This run uses the IHP SG13G2 PDK with a modified .lib file. The gates' delay, capacitance and power values were changed, so the results differ from those of the original IHP SG13G2. The other PDK files (.lef, .gds, wire RC) are unchanged.

--- config.mk ---
export PLATFORM = ihp-sg13g2
export DESIGN_NAME = regbank_dump_unit
export DESIGN_NICKNAME = d
export VERILOG_FILES = /design/src/rtl/regbank_dump_unit.sv
export SDC_FILE = /design/constraint.sdc
export NUM_CORES = 1
export LEC_CHECK = 0
export BUFFER_PORTS_ARGS = -buffer_cell sg13g2_buf_2
export CAP_MARGIN = 0
export CORE_ASPECT_RATIO = 0.75
export CORE_UTILIZATION = 48
export CTS_CLUSTER_DIAMETER = 40
export DETAILED_ROUTE_END_ITERATION = 8
export GPL_ROUTABILITY_DRIVEN = 0
export LIB_FILES = /design/modified/sg13g2_stdcell_typ_1p20V_25C.lib
export PLACE_DENSITY_LB_ADDON = 0.25
export SLEW_MARGIN = 20
export SYNTH_ARGS = -nofsm -noshare
export SYNTH_HDL_FRONTEND = slang
export SYNTH_SLANG_ARGS = --single-unit
--- constraint.sdc ---
create_clock -name i_clock -period 0.8 [get_ports i_clock]
set_clock_uncertainty 0.15 [all_clocks]
set_input_delay 0.08 -clock i_clock [delete_from_list [all_inputs] [get_ports i_clock]]
set_output_delay 0.08 -clock i_clock [all_outputs]
set_load 0.005 [all_outputs]
--- src/rtl/regbank_dump_unit.sv ---
// -----------------------------------------------------------------------------
// regbank_dump_unit
//
// Purpose:
//   Debug-side consumer of the register bank read port. A start pulse sweeps
//   bank addresses 0..BANK_DEPTH-1 over the registered debug read path. Each
//   word is captured and sent to the UART transmitter one byte at a time, least
//   significant byte first, with a start/done handshake per byte. The pipeline
//   is expected to be stalled while o_busy is high.
//
// Optional feature (compile-time macro REGBANK_DUMP_CHECKSUM_EN):
//   When defined, a running XOR of every transmitted data byte is kept. It is
//   cleared on an accepted start. After the last data byte, one extra checksum
//   byte is sent with the same handshake before the dump completes. When the
//   macro is undefined, no checksum state or register exists.
//
// Ports:
//   i_clock            in   1        system clock, rising edge
//   i_reset            in   1        asynchronous active-low reset
//   i_start            in   1        pulse: begin dump (ignored while busy)
//   o_rb_read_enable   out  1        bank read enable
//   o_rb_read_address  out  NB_ADDR  bank read address
//   i_rb_data          in   NB_DATA  bank read data (1-cycle registered)
//   o_tx_data          out  NB_BYTE  byte to uart_tx, stable until i_tx_done
//   o_tx_start         out  1        pulse: launch o_tx_data
//   i_tx_done          in   1        pulse: uart_tx finished current byte
//   o_busy             out  1        dump in progress
//   o_done             out  1        pulse: dump complete
// -----------------------------------------------------------------------------
module regbank_dump_unit #(
    parameter int NB_DATA    = 32,
    parameter int NB_ADDR    = 5,
    parameter int BANK_DEPTH = 32,
    parameter int NB_BYTE    = 8
) (
    input  logic               i_clock,
    input  logic               i_reset,
    input  logic               i_start,
    output logic               o_rb_read_enable,
    output logic [NB_ADDR-1:0] o_rb_read_address,
    input  logic [NB_DATA-1:0] i_rb_data,
    output logic [NB_BYTE-1:0] o_tx_data,
    output logic               o_tx_start,
    input  logic               i_tx_done,
    output logic               o_busy,
    output logic               o_done
);

    localparam int NB_BYTES = NB_DATA / NB_BYTE;
    localparam int IDX_W    = (NB_BYTES > 1) ? $clog2(NB_BYTES) : 1;

    localparam logic [IDX_W-1:0]   LAST_IDX  = IDX_W'(NB_BYTES - 1);
    localparam logic [NB_ADDR-1:0] LAST_ADDR = NB_ADDR'(BANK_DEPTH - 1);

    typedef enum logic [3:0] {
        ST_IDLE,
        ST_REQ,
        ST_WAIT,
        ST_LOAD,
        ST_SEND,
        ST_WAIT_TX,
        ST_NEXT,
`ifdef REGBANK_DUMP_CHECKSUM_EN
        ST_CSUM,
        ST_CSUM_WAIT,
`endif
        ST_DONE
    } state_e;

    state_e             state_q, state_d;
    logic [NB_ADDR-1:0] addr_q,  addr_d;
    logic [NB_DATA-1:0] word_q,  word_d;
    logic [IDX_W-1:0]   idx_q,   idx_d;
`ifdef REGBANK_DUMP_CHECKSUM_EN
    logic [NB_BYTE-1:0] csum_q,  csum_d;
`endif

    // Byte currently selected from the captured word, LSB first.
    logic [NB_BYTE-1:0] cur_byte;
    assign cur_byte = word_q[idx_q*NB_BYTE +: NB_BYTE];

    // ------------------------------------------------------------------
    // State register
    // ------------------------------------------------------------------
    always_ff @(posedge i_clock or negedge i_reset) begin
        if (!i_reset) begin
            state_q <= ST_IDLE;
        end else begin
            state_q <= state_d;
        end
    end

    // ------------------------------------------------------------------
    // Next-state logic
    // ------------------------------------------------------------------
    always_comb begin
        state_d = state_q;
        unique case (state_q)
            ST_IDLE:    if (i_start) state_d = ST_REQ;
            ST_REQ:     state_d = ST_WAIT;
            ST_WAIT:    state_d = ST_LOAD;
            ST_LOAD:    state_d = ST_SEND;
            ST_SEND:    state_d = ST_WAIT_TX;
            // i_tx_done is only honoured here, so a done pulse that
            // coincides with o_tx_start (in SEND) is ignored.
            ST_WAIT_TX: begin
                if (i_tx_done) begin
                    state_d = (idx_q == LAST_IDX) ? ST_NEXT : ST_SEND;
                end
            end
            ST_NEXT: begin
                if (addr_q == LAST_ADDR) begin
`ifdef REGBANK_DUMP_CHECKSUM_EN
                    state_d = ST_CSUM;
`else
                    state_d = ST_DONE;
`endif
                end else begin
                    state_d = ST_REQ;
                end
            end
`ifdef REGBANK_DUMP_CHECKSUM_EN
            ST_CSUM:      state_d = ST_CSUM_WAIT;
            ST_CSUM_WAIT: if (i_tx_done) state_d = ST_DONE;
`endif
            ST_DONE:    state_d = ST_IDLE;
            default:    state_d = ST_IDLE;
        endcase
    end

    // ------------------------------------------------------------------
    // Datapath next-state: address counter, word capture, byte index
    // ------------------------------------------------------------------
    always_comb begin
        addr_d = addr_q;
        word_d = word_q;
        idx_d  = idx_q;
`ifdef REGBANK_DUMP_CHECKSUM_EN
        csum_d = csum_q;
`endif
        unique case (state_q)
            ST_IDLE: begin
                if (i_start) begin
                    addr_d = '0;
`ifdef REGBANK_DUMP_CHECKSUM_EN
                    csum_d = '0;
`endif
                end
            end
            // Bank output is valid here: address presented in REQ, sampled
            // by the bank at the end of WAIT.
            ST_LOAD: begin
                word_d = i_rb_data;
                idx_d  = '0;
            end
`ifdef REGBANK_DUMP_CHECKSUM_EN
            ST_SEND: csum_d = csum_q ^ cur_byte;
`endif
            ST_WAIT_TX: begin
                if (i_tx_done && (idx_q != LAST_IDX)) begin
                    idx_d = idx_q + 1'b1;
                end
            end
            // Counter saturates at the last address; DONE returns it to 0.
            ST_NEXT: begin
                if (addr_q != LAST_ADDR) begin
                    addr_d = addr_q + 1'b1;
                end
            end
            ST_DONE: addr_d = '0;
            default: ;
        endcase
    end

    always_ff @(posedge i_clock or negedge i_reset) begin
        if (!i_reset) begin
            addr_q <= '0;
            word_q <= '0;
            idx_q  <= '0;
`ifdef REGBANK_DUMP_CHECKSUM_EN
            csum_q <= '0;
`endif
        end else begin
            addr_q <= addr_d;
            word_q <= word_d;
            idx_q  <= idx_d;
`ifdef REGBANK_DUMP_CHECKSUM_EN
            csum_q <= csum_d;
`endif
        end
    end

    // ------------------------------------------------------------------
    // Output logic (pure decode of state, so reset clears it at once)
    // ------------------------------------------------------------------
    always_comb begin
        o_rb_read_enable = 1'b0;
        o_tx_data        = '0;
        o_tx_start       = 1'b0;
        o_busy           = 1'b1;
        o_done           = 1'b0;
        unique case (state_q)
            ST_IDLE:    o_busy = 1'b0;
            ST_REQ:     o_rb_read_enable = 1'b1;
            ST_WAIT:    o_rb_read_enable = 1'b1;
            ST_SEND: begin
                o_tx_data  = cur_byte;
                o_tx_start = 1'b1;
            end
            ST_WAIT_TX: o_tx_data = cur_byte;
`ifdef REGBANK_DUMP_CHECKSUM_EN
            ST_CSUM: begin
                o_tx_data  = csum_q;
                o_tx_start = 1'b1;
            end
            ST_CSUM_WAIT: o_tx_data = csum_q;
`endif
            ST_DONE: begin
                o_busy = 1'b0;
                o_done = 1'b1;
            end
            default: ;
        endcase
    end

    assign o_rb_read_address = addr_q;

endmodule

--- ihp-sg13g2_excerpts/config.mk ---
# From ihp-sg13g2/config.mk (excerpt)
# The design's config.mk overrides what is set with ?=.
export DONT_USE_CELLS += \
sg13g2_lgcp_1 \
sg13g2_sighold \
sg13g2_slgcp_1 \
sg13g2_dfrbp_2
export MIN_ROUTING_LAYER    ?= Metal2
export MAX_ROUTING_LAYER    ?= Metal5
--- ihp-sg13g2_excerpts/tech.lef ---
# From ihp-sg13g2/lef/sg13g2_tech.lef (excerpt)
LAYER Metal1
  TYPE ROUTING ;
  DIRECTION HORIZONTAL ;
  PITCH 0.42 ;
  WIDTH 0.16 ;
END Metal1
LAYER Metal2
  TYPE ROUTING ;
  DIRECTION VERTICAL ;
  PITCH 0.48 ;
  WIDTH 0.20 ;
END Metal2
LAYER Metal3
  TYPE ROUTING ;
  DIRECTION HORIZONTAL ;
  PITCH 0.42 ;
  WIDTH 0.20 ;
END Metal3
LAYER Metal4
  TYPE ROUTING ;
  DIRECTION VERTICAL ;
  PITCH 0.48 ;
  WIDTH 0.20 ;
END Metal4
LAYER Metal5
  TYPE ROUTING ;
  DIRECTION HORIZONTAL ;
  PITCH 0.42 ;
  WIDTH 0.20 ;
END Metal5
# From ihp-sg13g2/lef/sg13g2_stdcell.lef (excerpt)
SITE CoreSite
  CLASS CORE ;
  SIZE 0.48 BY 3.78 ;
END CoreSite
--- ihp-sg13g2_excerpts/setRC.tcl ---
# From ihp-sg13g2/setRC.tcl (excerpt)
# kohm/um and pF/um, for estimates until the routed wires are extracted.
set_layer_rc -layer Metal2 -resistance 2.53519E-03 -capacitance 1.69121E-04
set_layer_rc -layer Metal3 -resistance 1.54329E-03 -capacitance 1.82832E-04
set_layer_rc -layer Metal4 -resistance 6.31424E-04 -capacitance 1.66454E-04
set_layer_rc -layer Metal5 -resistance 6.84051E-04 -capacitance 8.57431E-05
set_wire_rc -signal -resistance 2.07259E-03 -capacitance 1.73072E-04
set_wire_rc -clock -resistance 2.48603E-03 -capacitance 1.44812E-04
--- ihp-sg13g2_excerpts/modified/cells.lib ---
/* Modified .lib (not the original IHP SG13G2 values) */
/* Excerpt of the modified library that the flow read. It holds, for a selection of cell families,
   the type with the most instances after synthesis of run 1. It also covers part of the worst setup
   path after layout of run 1. Some of that path's arcs have their delay table, with only the index
   points near the path's slews and loads. Further tables are examples, with their first few index
   points only. Other cells, attributes and tables are omitted. */
/* /design/modified/sg13g2_stdcell_typ_1p20V_25C.lib (modified) */
library (sg13g2_stdcell_typ_1p20V_25C) {
  delay_model : table_lookup;
  capacitive_load_unit (1,pf);
  leakage_power_unit : "1pW";
  time_unit : "1ns";
  voltage_unit : "1V";
  input_threshold_pct_fall : 50;
  input_threshold_pct_rise : 50;
  nom_voltage : 1.2;
  output_threshold_pct_fall : 50;
  output_threshold_pct_rise : 50;
  slew_lower_threshold_pct_fall : 20;
  slew_lower_threshold_pct_rise : 20;
  slew_upper_threshold_pct_fall : 80;
  slew_upper_threshold_pct_rise : 80;
  power_lut_template (POWER_7x7ds1) {
    variable_1 : input_transition_time;
    variable_2 : total_output_net_capacitance;
  }
  lu_table_template (TIMING_DELAY_7x7ds1) {
    variable_1 : input_net_transition;
    variable_2 : total_output_net_capacitance;
  }
  power_lut_template (passive_POWER_7x1ds1) {
    variable_1 : input_transition_time;
  }
  cell (sg13g2_a21oi_1) {
    area : 9.072;
    cell_leakage_power : 258.718;
    pin (Y) {
      direction : "output";
      function : "!((A1*A2)+B1)";
      timing () {
        related_pin : "A1";
        timing_sense : negative_unate;
        timing_type : combinational;
        cell_rise (TIMING_DELAY_7x7ds1) {
          index_1 ("0.0186, 0.0966, 0.174");
          index_2 ("0.001, 0.0234");
          values ( \
            "0.0426883, 0.16262", \
            "0.0661095, 0.192157", \
            "0.0789303, 0.216991" \
          );
        }
      }
    }
    pin (A1) {
      direction : "input";
      capacitance : 0.00247141;
      rise_capacitance : 0.00244845;
      fall_capacitance : 0.00249437;
    }
    pin (A2) {
      direction : "input";
      capacitance : 0.00250058;
      rise_capacitance : 0.00253857;
      fall_capacitance : 0.00246259;
    }
    pin (B1) {
      direction : "input";
      capacitance : 0.0023602;
      rise_capacitance : 0.00241802;
      fall_capacitance : 0.00230239;
    }
  }
  cell (sg13g2_and2_1) {
    area : 9.072;
    cell_leakage_power : 342.649;
    pin (X) {
      direction : "output";
      function : "(A*B)";
      timing () {
        related_pin : "A";
        timing_sense : positive_unate;
        timing_type : combinational;
        cell_rise (TIMING_DELAY_7x7ds1) {
          index_1 ("0.0186, 0.0966");
          index_2 ("0.001, 0.0234");
          values ( \
            "0.0570158, 0.116171", \
            "0.084699, 0.144691" \
          );
        }
      }
    }
    pin (A) {
      direction : "input";
      capacitance : 0.00193235;
      rise_capacitance : 0.00193372;
      fall_capacitance : 0.00193096;
    }
    pin (B) {
      direction : "input";
      capacitance : 0.00192745;
      rise_capacitance : 0.00196802;
      fall_capacitance : 0.00188688;
    }
  }
  cell (sg13g2_buf_1) {
    area : 7.2576;
    pin (X) {
      direction : "output";
      function : "A";
      timing () {
        related_pin : "A";
        timing_sense : positive_unate;
        timing_type : combinational;
        cell_fall (TIMING_DELAY_7x7ds1) {
          index_1 ("0.0186, 0.0966");
          index_2 ("0.001, 0.0234");
          values ( \
            "0.0463745, 0.0949441", \
            "0.0752235, 0.12508" \
          );
        }
      }
    }
    pin (A) {
      direction : "input";
      capacitance : 0.00183335;
      rise_capacitance : 0.00185711;
      fall_capacitance : 0.00180958;
    }
  }
  cell (sg13g2_buf_2) {
    area : 9.072;
    pin (X) {
      direction : "output";
      function : "A";
      timing () {
        related_pin : "A";
        timing_sense : positive_unate;
        timing_type : combinational;
        cell_rise (TIMING_DELAY_7x7ds1) {
          index_1 ("0.0186, 0.0966, 0.174");
          index_2 ("0.001, 0.0468, 0.078");
          values ( \
            "0.0493401, 0.111058, 0.149571", \
            "0.0822874, 0.144956, 0.183427", \
            "0.103605, 0.167578, 0.206107" \
          );
        }
      }
    }
    pin (A) {
      direction : "input";
      capacitance : 0.0021216;
      rise_capacitance : 0.00215703;
      fall_capacitance : 0.00208617;
    }
  }
  cell (sg13g2_buf_8) {
    area : 23.5872;
    cell_leakage_power : 1295.33;
    pin (X) {
      direction : "output";
      function : "A";
    }
    pin (A) {
      direction : "input";
      capacitance : 0.00693828;
      rise_capacitance : 0.00705417;
      fall_capacitance : 0.0068224;
    }
  }
  cell (sg13g2_dfrbpq_1) {
    area : 48.9888;
    cell_leakage_power : 1342.66;
    pin (Q) {
      direction : "output";
      function : "IQ";
      timing () {
        related_pin : "CLK";
        timing_sense : non_unate;
        timing_type : rising_edge;
        cell_fall (TIMING_DELAY_7x7ds1) {
          index_1 ("0.0186, 0.0966, 0.174");
          index_2 ("0.001, 0.0234");
          values ( \
            "0.129599, 0.175659", \
            "0.161191, 0.207357", \
            "0.182429, 0.22857" \
          );
        }
      }
    }
    pin (CLK) {
      direction : "input";
      capacitance : 0.00238192;
      rise_capacitance : 0.00255364;
      fall_capacitance : 0.00218159;
      internal_power () {
        rise_power (passive_POWER_7x1ds1) {
          index_1 ("0.0186, 0.0966");
          values ( \
            "0.0145818, 0.0140719" \
          );
        }
      }
    }
    pin (D) {
      direction : "input";
      capacitance : 0.00122087;
      rise_capacitance : 0.0012122;
      fall_capacitance : 0.00122956;
    }
    pin (RESET_B) {
      direction : "input";
      capacitance : 0.00437453;
      rise_capacitance : 0.00438307;
      fall_capacitance : 0.00436741;
    }
    ff (IQ,IQN) {
      clear : "RESET_B'";
      clocked_on : "CLK";
      next_state : "D";
    }
  }
  cell (sg13g2_inv_1) {
    area : 5.4432;
    cell_leakage_power : 86.3144;
    pin (Y) {
      direction : "output";
      function : "!(A)";
      timing () {
        related_pin : "A";
        timing_sense : negative_unate;
        timing_type : combinational;
        cell_rise (TIMING_DELAY_7x7ds1) {
          index_1 ("0.0186, 0.0966");
          index_2 ("0.001, 0.0234");
          values ( \
            "0.0141896, 0.0585789", \
            "0.027485, 0.0878915" \
          );
        }
      }
    }
    pin (A) {
      direction : "input";
      capacitance : 0.00255203;
      rise_capacitance : 0.00259809;
      fall_capacitance : 0.00250598;
    }
  }
  cell (sg13g2_mux2_1) {
    area : 18.144;
    cell_leakage_power : 453.264;
    pin (X) {
      direction : "output";
      function : "(!S*A0)+(S*A1)";
      timing () {
        related_pin : "A0";
        timing_sense : positive_unate;
        timing_type : combinational;
        cell_rise (TIMING_DELAY_7x7ds1) {
          index_1 ("0.0186, 0.0966, 0.174");
          index_2 ("0.001, 0.0234, 0.039");
          values ( \
            "0.0863164, 0.163473, 0.211971", \
            "0.125117, 0.202637, 0.251241", \
            "0.151521, 0.230016, 0.278776" \
          );
        }
      }
      internal_power () {
        related_pin : "S";
        rise_power (POWER_7x7ds1) {
          index_1 ("0.0186, 0.0966");
          index_2 ("0.001, 0.0234, 0.039");
          values ( \
            "0.0105291, 0.0109705, 0.0110024", \
            "0.0104231, 0.0108422, 0.01091" \
          );
        }
      }
    }
    pin (A0) {
      direction : "input";
      capacitance : 0.00205761;
      rise_capacitance : 0.00208903;
      fall_capacitance : 0.00202618;
    }
    pin (A1) {
      direction : "input";
      capacitance : 0.00213461;
      rise_capacitance : 0.00216591;
      fall_capacitance : 0.00210332;
    }
    pin (S) {
      direction : "input";
      capacitance : 0.00373723;
      rise_capacitance : 0.00377148;
      fall_capacitance : 0.00370298;
    }
  }
  cell (sg13g2_nand2b_1) {
    area : 9.072;
    cell_leakage_power : 254.664;
    pin (Y) {
      direction : "output";
      function : "!(!A_N*B)";
      timing () {
        related_pin : "A_N";
        timing_sense : positive_unate;
        timing_type : combinational;
        cell_rise (TIMING_DELAY_7x7ds1) {
          index_1 ("0.0186, 0.0966, 0.174");
          index_2 ("0.001, 0.0234");
          values ( \
            "0.0453182, 0.10228", \
            "0.0743338, 0.131792", \
            "0.0926333, 0.150617" \
          );
        }
      }
    }
    pin (A_N) {
      direction : "input";
      capacitance : 0.0022646;
      rise_capacitance : 0.00229482;
      fall_capacitance : 0.00223438;
    }
    pin (B) {
      direction : "input";
      capacitance : 0.00305562;
      rise_capacitance : 0.00317515;
      fall_capacitance : 0.00293611;
    }
  }
  cell (sg13g2_nor2_1) {
    area : 7.2576;
    cell_leakage_power : 220.577;
    pin (Y) {
      direction : "output";
      function : "!(A+B)";
      timing () {
        related_pin : "A";
        timing_sense : negative_unate;
        timing_type : combinational;
        cell_rise (TIMING_DELAY_7x7ds1) {
          index_1 ("0.0186, 0.0966, 0.174");
          index_2 ("0.001, 0.0234, 0.039");
          values ( \
            "0.0423674, 0.174646, 0.265323", \
            "0.0662667, 0.20608, 0.297062", \
            "0.0792527, 0.233508, 0.32565" \
          );
        }
      }
    }
    pin (A) {
      direction : "input";
      capacitance : 0.00231092;
      rise_capacitance : 0.00228926;
      fall_capacitance : 0.00233258;
    }
    pin (B) {
      direction : "input";
      capacitance : 0.00221849;
      rise_capacitance : 0.00227451;
      fall_capacitance : 0.00216246;
    }
  }
  cell (sg13g2_o21ai_1) {
    area : 9.072;
    cell_leakage_power : 177.296;
    pin (Y) {
      direction : "output";
      function : "!((A1+A2)*B1)";
      timing () {
        related_pin : "A2";
        timing_sense : negative_unate;
        timing_type : combinational;
        cell_rise (TIMING_DELAY_7x7ds1) {
          index_1 ("0.0186, 0.0966");
          index_2 ("0.001, 0.0234");
          values ( \
            "0.0655019, 0.242328", \
            "0.0984451, 0.282231" \
          );
        }
        cell_fall (TIMING_DELAY_7x7ds1) {
          index_1 ("0.0186, 0.0966, 0.174");
          index_2 ("0.001, 0.0234");
          values ( \
            "0.0440411, 0.149714", \
            "0.0700735, 0.18899", \
            "0.0843039, 0.22137" \
          );
        }
      }
      internal_power () {
        related_pin : "B1";
        rise_power (POWER_7x7ds1) {
          index_1 ("0.0186, 0.0966, 0.174");
          index_2 ("0.001, 0.0234");
          values ( \
            "0.00139817, 0.00182217", \
            "0.00127155, 0.00162731", \
            "0.00139397, 0.00150788" \
          );
        }
      }
    }
    pin (A1) {
      direction : "input";
      capacitance : 0.00222522;
      rise_capacitance : 0.00228636;
      fall_capacitance : 0.00216409;
    }
    pin (A2) {
      direction : "input";
      capacitance : 0.0022048;
      rise_capacitance : 0.00232818;
      fall_capacitance : 0.00208142;
    }
    pin (B1) {
      direction : "input";
      capacitance : 0.00211836;
      rise_capacitance : 0.00217775;
      fall_capacitance : 0.00205896;
    }
  }
  cell (sg13g2_or2_1) {
    area : 9.072;
    cell_leakage_power : 312.514;
    pin (X) {
      direction : "output";
      function : "(A+B)";
      timing () {
        related_pin : "A";
        timing_sense : positive_unate;
        timing_type : combinational;
        cell_fall (TIMING_DELAY_7x7ds1) {
          index_1 ("0.0186, 0.0966");
          index_2 ("0.001, 0.0234");
          values ( \
            "0.100147, 0.169966", \
            "0.131855, 0.202563" \
          );
        }
      }
    }
    pin (A) {
      direction : "input";
      capacitance : 0.00172812;
      rise_capacitance : 0.00172151;
      fall_capacitance : 0.00173473;
    }
    pin (B) {
      direction : "input";
      capacitance : 0.00160798;
      rise_capacitance : 0.00164427;
      fall_capacitance : 0.00157169;
    }
  }
}
# results with the modified .lib
# Use of the excerpt's cells after synthesis of run 1
[synth_cells_by_type] cell_type="dfrbpq_1" count=42 area_um2=2057.5
[synth_cells_by_type] cell_type="mux2_1" count=32 area_um2=580.6
[synth_cells_by_type] cell_type="o21ai_1" count=13 area_um2=117.9
[synth_cells_by_type] cell_type="and2_1" count=9 area_um2=81.6
[synth_cells_by_type] cell_type="a21oi_1" count=8 area_um2=72.6
[synth_cells_by_type] cell_type="nand2b_1" count=7 area_um2=63.5
[synth_cells_by_type] cell_type="nor2_1" count=5 area_um2=36.3
[synth_cells_by_type] cell_type="inv_1" count=4 area_um2=21.8
[synth_cells_by_type] cell_type="buf_8" count=3 area_um2=70.8
[synth_cells_by_type] cell_type="or2_1" count=3 area_um2=27.2
[synth_cells_by_type] cell_type="buf_1" count=3 area_um2=21.8
[synth_cells_by_type] cell_type="buf_2" count=1 area_um2=9.1
[synth_cells_by_type] cell_type="other types (11)" count=31 area_um2=529.7
[synth_cells_by_type] cell_type="total" count=161 area_um2=3690.4

# Slew, load and delay along the final worst setup path of run 1
# With extracted wires. A load is pins plus wire; the timer also models wire resistance, so a delay can differ from the table's value at that load.
[layout_launch] kind="reg-to-reg" launch_clock_arrival_ns=0.1841
[layout_path_arcs] cell_type="dfrbpq_1" arc="CLK -> Q" edge_in_out="rise -> fall" input_wire_delay_ns=0.0000 input_slew_ns=0.0352 fanout=2 load_pF=0.0125 arc_delay_ns=0.1598
[layout_path_arcs] cell_type="buf_2" arc="A -> X" edge_in_out="fall -> fall" input_wire_delay_ns=0.0002 input_slew_ns=0.0391 fanout=2 load_pF=0.0171 arc_delay_ns=0.0811
[layout_path_arcs] cell_type="or2_1" arc="A -> X" edge_in_out="fall -> fall" input_wire_delay_ns=0.0002 input_slew_ns=0.0339 fanout=2 load_pF=0.0098 arc_delay_ns=0.1338
[layout_path_arcs] cell_type="buf_1" arc="A -> X" edge_in_out="fall -> fall" input_wire_delay_ns=0.0001 input_slew_ns=0.0500 fanout=1 load_pF=0.0107 arc_delay_ns=0.0792
[layout_path_arcs] cell_type="o21ai_1" arc="A2 -> Y" edge_in_out="fall -> rise" input_wire_delay_ns=0.0002 input_slew_ns=0.0373 fanout=2 load_pF=0.0124 arc_delay_ns=0.1644
[layout_path_arcs] cell_type="buf_2" arc="A -> X" edge_in_out="rise -> rise" input_wire_delay_ns=0.0002 input_slew_ns=0.1714 fanout=4 load_pF=0.0202 arc_delay_ns=0.1295
[layout_path_arcs] cell_type="o21ai_1" arc="A2 -> Y" edge_in_out="rise -> fall" input_wire_delay_ns=0.0004 input_slew_ns=0.0488 fanout=1 load_pF=0.0027 arc_delay_ns=0.0624
[layout_capture] arrival_time_ns=0.9955 t_required_ns=0.7334 slack_ns=-0.2622

# results with the modified .lib
==> results.md, run 1 <==
- Full die area: 15,100 um2
- Ratio of cells with drive above 1 in the final layout: 35.2%
- Initial antenna violation count: 0
- Leak: 331 nW
- Post-route cell area: 5600 um2
- XOR/XNOR Fraction of Synth Area: 0%
- Final period util: 133%
- Fin Hold WS: 0.0323 ns
- Status: complete, but fails checks
- Critical path class: flop to flop
- Mux cell area share after synthesis: 24.0%
- Mapped cell area: 3690 um2
- Die height: 111 um
- Via-per-instance ratio: 5.67
- Gr usage total: 8.12%
- Setup crit end kind: flop
- Clk Latency, worst-skew pair: 0.18 ns
- Finished Core Util: 77.4%
- Fin nets: 350
- Cell chain of the critical path: buf_2, or2_1, buf_1, o21ai_1, buf_2, o21ai_1
- Synth top area cells: dfrbpq_1 (56%), mux2_1 (16%), mux4_1 (8.3%)
- Vias in the first global route: 1,975
- Port-buffer cells: 52
- Max incr delay on CP: 0.16 ns
- Max Buffers Root-to-Sink: 2
- Pwr per Cell Area: 1850 nW/um2
- Largest net degree at the start of global routing: 9
- Max-Cap Viols: 0
- GR Overflow Total: 0
- Worst EP arrival: 1.00 ns
- Routed WL: 8600 um
- WP data required: 0.73 ns
- Multi-input logic area: 1540 um2
- Unrepaired setup endpoints after global routing: yes
- Post-route ant nets: 0
- Netlist cell types: 23
- H-tree depth: 3
- YS warnings: 1
- Area growth syn-to-layout: 51.9%
- Drt drc: 0
- Ports: 53
- CTS tree: done
- Fill count: 260
- Flip-flop and latch area: 2070 um2
- Max Fclk: 0.941 GHz
- Failing checks: setup timing
- Num CTS Buffers: 9
- Combinational family with the most area after synthesis: multiplexers
- Worst-path clk slew: 0.04 ns
- Post-place instance area: 4390 um2
- Number of max-fanout violations in the final report: 0
- Fin Setup TNS: -10.12 ns
- Most common cell after layout, fill and taps aside: buf_2
- Place WS: -0.160 ns
- Syn Nets: 197
- Crit path depth: 6
- DR pass1 iterations: 4
- Root buffer cell: buf_4
- Sequential share of the synthesized area: 55.8%
- Post-synthesis simple-gate area fraction: 10.4%
- Worst Reg-to-Reg Cells: 6
- CP max FO: 4
- Detailed-route via count: 1,802
- Top-area cell type share of the netlist area: 55.8%
- Worst Tran Pin Value: 0.189 ns
- Final setup violation count: 54
- DP HPWL: 5770 um
- Post-layout min period: 1.06 ns
- Synth Register Bits: 42
- Buf/Inv on CP: 3
- Antenna cell count: 0
- CP startpoint kind: flop
- Die width: 136 um
- Endpoints failing hold: 0
- Post-DR wirelength/cell: 27.0 um
- Rel. slew slack: 92.5%
- Post-synthesis compound-gate area fraction: 6.09%
- Core Area: 7240 um2
- Setup ws final: -0.262 ns
- Type of the worst min-delay path: input port to asynchronous set/reset pin
- Worst path slowest cell: dfrbpq_1
- Pins over their slew limit: 0
- Cell family with most CP delay: buffers and inverters
- Most frequent cells in the layout: buf_2 (68), dfrbpq_1 (37), dlygate4sd3_1 (34), mux2_1 (32), buf_1 (31)
- Initial DRC Count: 89
- Syn_area_per_cell: 22.9 um2
- N_taps: 0
- Synth area leader: dfrbpq_1
- CTS Sinks: 42
- Core Rows: 19
- Starting Density: 51.0%
- Cells after Synth: 161
- Worst VDD drop: 15.2 mV
- Global-route wire length before repair: 13,400 um
cells by family after synthesis:
kind of cell | count (synthesis)
and+or+nand+nor | 43
DFF | 42
muxes | 40
AOI/OAI and AO/OA | 24
buffers and inverters | 12
through the flow:
| stage | instances | total power [W] |
|---|---|---|
| after global routing | 318 | 0.0108 |
| final | 318 | 0.0104 |
| after global placement | 248 | 0.00830 |
| after detailed placement | 248 | 0.00846 |
| after floorplan | 161 | 0.00765 |
| after CTS | 317 | 0.0102 |
synthesized netlist by cell type, drive strengths merged:
| cell | n |
|---|---|
| dfrbpq | 42 |
| mux2 | 32 |
| o21ai | 13 |
| and2 | 9 |
| a21oi | 8 |
| buf | 8 |
| mux4 | 8 |
| nand2 | 7 |
| nand2b | 7 |
| nor2 | 6 |
| nor2b | 5 |
| inv | 4 |
| and3 | 3 |
| or2 | 3 |
| a22oi | 2 |
| nand3 | 2 |
| a21o | 1 |
| nor3 | 1 |
registers in the layout, indices dropped and copies added, names as in the netlist:
name / count
idx_q: 2
o_rb_read_address: 5
state_q: 3
word_q: 32
worst paths after layout:
kind / from / slack [ns] / endpoint
max in group asynchronous: i_reset / 0.33 / word_q[0]
worst min register to register: o_rb_read_address[3] / 0.12 / o_rb_read_address[3]
min in group i_clock: i_start / 0.08 / o_rb_read_address[4]
worst max register to register: state_q[0] / -0.26 / o_rb_read_address[0]
worst max-delay path: state_q[0] / -0.26 / o_rb_read_address[0]
worst min-delay path: i_reset / 0.03 / state_q[1]
per-layer routing:
metal | GRT usage, % | wire, um | up-vias
Metal1 | - | - | 924
Metal3 | 12.0 | 3460 | 44
Metal5 | 0 | 0 | -
Metal4 | 0.609 | 317 | 2
Metal2 | 20.8 | 4820 | 832
cell type report:
type / count / share of cell area (%)
Clock buffer: 9 / 2.33
Clock inverter: 6 / 0.583
Multi-Input combinational cell: 107 / 27.5
Timing Repair Buffer: 150 / 32.3
Inverter: 4 / 0.388
Sequential cell: 42 / 36.9
power by group:
group | switching, W | internal [W] | total [W]
clock | 0.000419 | 0.000434 | 0.000854
combinational | 0.00115 | 0.00252 | 0.00367
sequential | 0.000320 | 0.00552 | 0.00584
what timing repair did:
item	in CTS	in global routing
hold endpoints to repair	33	0
gates resized for setup	47	10
hold buffers	34	0
cloned	0	0
setup buffers	23	5
endpoints found under the setup margin	53	55
pin swaps	19	3
(Power assumes the default switching activity.)
==> run 2: changes to the inputs <==
SETUP_SLACK_MARGIN = 0.3   (was not set)
# results with the modified .lib
==> run 2 against run 1 <==
Compared with the run above:
- the run ends with hold timing, setup timing unresolved
- combinational power increased by 16%
- first-iteration DRC count up 62%
- register-to-register slack about the same
- non-clock buffer count shrank 28
- worst setup slack lost 0.019 ns
==> results.md, run 2 (synthesis gave the netlist of run 1 again) <==
- Routed WL: 8450 um (-1.8%)
- Full die area: 15,100 um2 (unchanged)
- Core Rows: 19 (unchanged)
- Initial DRC Count: 144 (+62%)
- Fin Hold WS: -0.0803 ns (-0.113 ns)
- Worst-path clk slew: 0.04 ns (about the same)
- Final period util: 135% (+2.4 points)
- Vias in the first global route: 1,737 (-12%)
- Critical R2R Launch: idx_q[0]
- N_taps: 0 (unchanged)
- Rel. slew slack: 92.4% (about the same)
- DP HPWL: 5530 um (-4.2%)
- Placed cell count: 244 (-1.6%)
- Unrepaired setup endpoints after global routing: yes
- Leak: 353 nW (+6.5%)
- Max Buffers Root-to-Sink: 2 (unchanged)
- Root buffer cell: buf_4
- Number of max-fanout violations in the final report: 0 (unchanged)
- Largest Register: word_q
- Final setup violation count: 54 (unchanged)
- Max-Cap Viols: 0 (unchanged)
- Fin nets: 322 (-8.0%)
- Endpoints failing hold: 35 (+35)
- Setup crit end kind: output port
- Worst VDD drop: 11.7 mV (-23%)
- CP max FO: 6 (+2)
- Post-layout min period: 1.08 ns (+0.0192 ns)
- Area growth syn-to-layout: 48.0%
- Antenna cell count: 0 (unchanged)
- Failing checks: hold timing, setup timing
- Num CTS Buffers: 9 (unchanged)
- Setup ws final: -0.281 ns (-0.0192 ns)
- Largest net degree at the start of global routing: 9 (unchanged)
- Worst Setup SP: idx_q[0]
- Metal4 WL: 280 um (-12%)
- Non-Filler Instances: 290 (-8.8%)
- Status: complete, but fails checks
- Die width: 136 um (unchanged)
- DR pass1 iterations: 4 (unchanged)
- Fill count: 267 (+2.7%)
- Metal3 WL: 3410 um (-1.4%)
- Gr usage total: 7.37% (-0.75 points)
- Most common cell after layout, fill and taps aside: buf_2
- CTS tree: done
- Max Fclk: 0.925 GHz (-1.8%)
- Flip-flop and latch area: 2070 um2 (+0.35%)
- CP startpoint kind: flop
- Port-buffer cells: 52 (unchanged)
- Ports: 53 (unchanged)
- H-tree depth: 3 (unchanged)
- Drt drc: 0 (unchanged)
- WP data required: 0.57 ns (-0.16 ns)
- Pins over their slew limit: 0 (unchanged)
- Worst EP arrival: 0.85 ns (-0.15 ns)
- Post-DR wirelength/cell: 29.1 um (+7.7%)
- Ratio of cells with drive above 1 in the final layout: 44.5% (+9.3 points)
- Post-route ant nets: 0 (unchanged)
- Clk Latency, worst-skew pair: 0.19 ns (about the same)
- Via-per-instance ratio: 6.01 (+6.1%)
- Starting Density: 51.0% (unchanged)
- Worst Tran Pin Value: 0.190 ns (+0.000341 ns)
- Die height: 111 um (unchanged)
- Pwr per Cell Area: 2020 nW/um2 (+9.1%)
- Type of the worst min-delay path: input port to flop
- Hold_sp: i_rb_data[9]
- Max reg flops: 32 (unchanged)
- Global-route wire length before repair: 12,100 um (-9.8%)
- GR Overflow Total: 0 (unchanged)
- Detailed-route via count: 1,743 (-3.3%)
- Core Area: 7240 um2 (unchanged)
- CTS Sinks: 42 (unchanged)
- Initial antenna violation count: 0 (unchanged)
- Most frequent cells in the layout: buf_2 (63), dfrbpq_1 (33), mux2_1 (32), buf_1 (29), buf_8 (23)
- Metal2 Routed Length: 4760 um (-1.4%)
- Total power: 0.0110 W (+6.3%)
- Multi-input logic area: 1560 um2 (+1.3%)
- Critical path class: flop to output port
run 2: cell types whose count changed in the layout (fill, tap and decap cells not counted), sizes merged:
cell         delta
buf             +6
dlygate4sd3    -34
run 2: final cells by class:
| class | instances | area share, % |
|---|---|---|
| Clock buffer | 9 | 2.39 |
| Clock inverter | 6 | 0.598 |
| Inverter | 4 | 0.399 |
| Multi-Input combinational cell | 107 | 28.6 |
| Sequential cell | 42 | 38.0 |
| Timing Repair Buffer | 122 | 30.1 |
run 2: final timing paths:
path / cells after the start / slack, ns / endpoint
min reg2reg: 2 / 0.12 / o_rb_read_address[3]
max: 4 / -0.28 / o_tx_data[7]
min: 2 / -0.08 / word_q[9]
max reg2reg: 5 / -0.25 / state_q[1]
max in group asynchronous: 2 / 0.30 / word_q[23]
min in group asynchronous: 1 / -0.05 / state_q[1]
run 2: what timing repair did:
action                                 4_1_cts  5_1_grt
pin swaps                                   18       12
setup buffers                               19       12
endpoints found under the hold margin       35       35
gates resized for setup                     48       34
cloned                                       0        0
setup endpoints to repair                   59       59
run 2: routing by layer:
metal | vias up | global-route usage, % | part of all wire, %
Metal4 | 0 | 0 | 3.3
Metal1 | 873 | - | -
Metal2 | 828 | 19.4 | 56
Metal3 | 42 | 10.9 | 40
Metal5 | - | 0 | 0
run 2: power breakdown:
part | internal, W | switching [W]
Clock | 0.000436 | 0.000463
Sequential | 0.00553 | 0.000337
Combinational | 0.00303 | 0.00122
Total | 0.00899 | 0.00202
run 2: worst max-delay path, stage by stage, from the launching register on:
cell and delay, ns:
dfrbpq_2 0.21, buf_8 0.09, mux4_1 0.23, and2_1 0.07
buf_2 0.06
run 2: through the flow:
| step | TNS, ns | setup WS (ns) | instance area [um2] | utilization (%) |
|---|---|---|---|---|
| after floorplan | -1.91 | -0.0647 | 3740 | - |
| after global placement | -3.56 | -0.0922 | 4370 | 60.4 |
| after detailed placement | -4.62 | -0.139 | 4370 | 60.4 |
| after CTS | -6.56 | -0.284 | 5090 | 70.4 |
| after global routing | -11.34 | -0.351 | 5460 | 75.5 |
| final | -8.92 | -0.281 | 5460 | 75.5 |
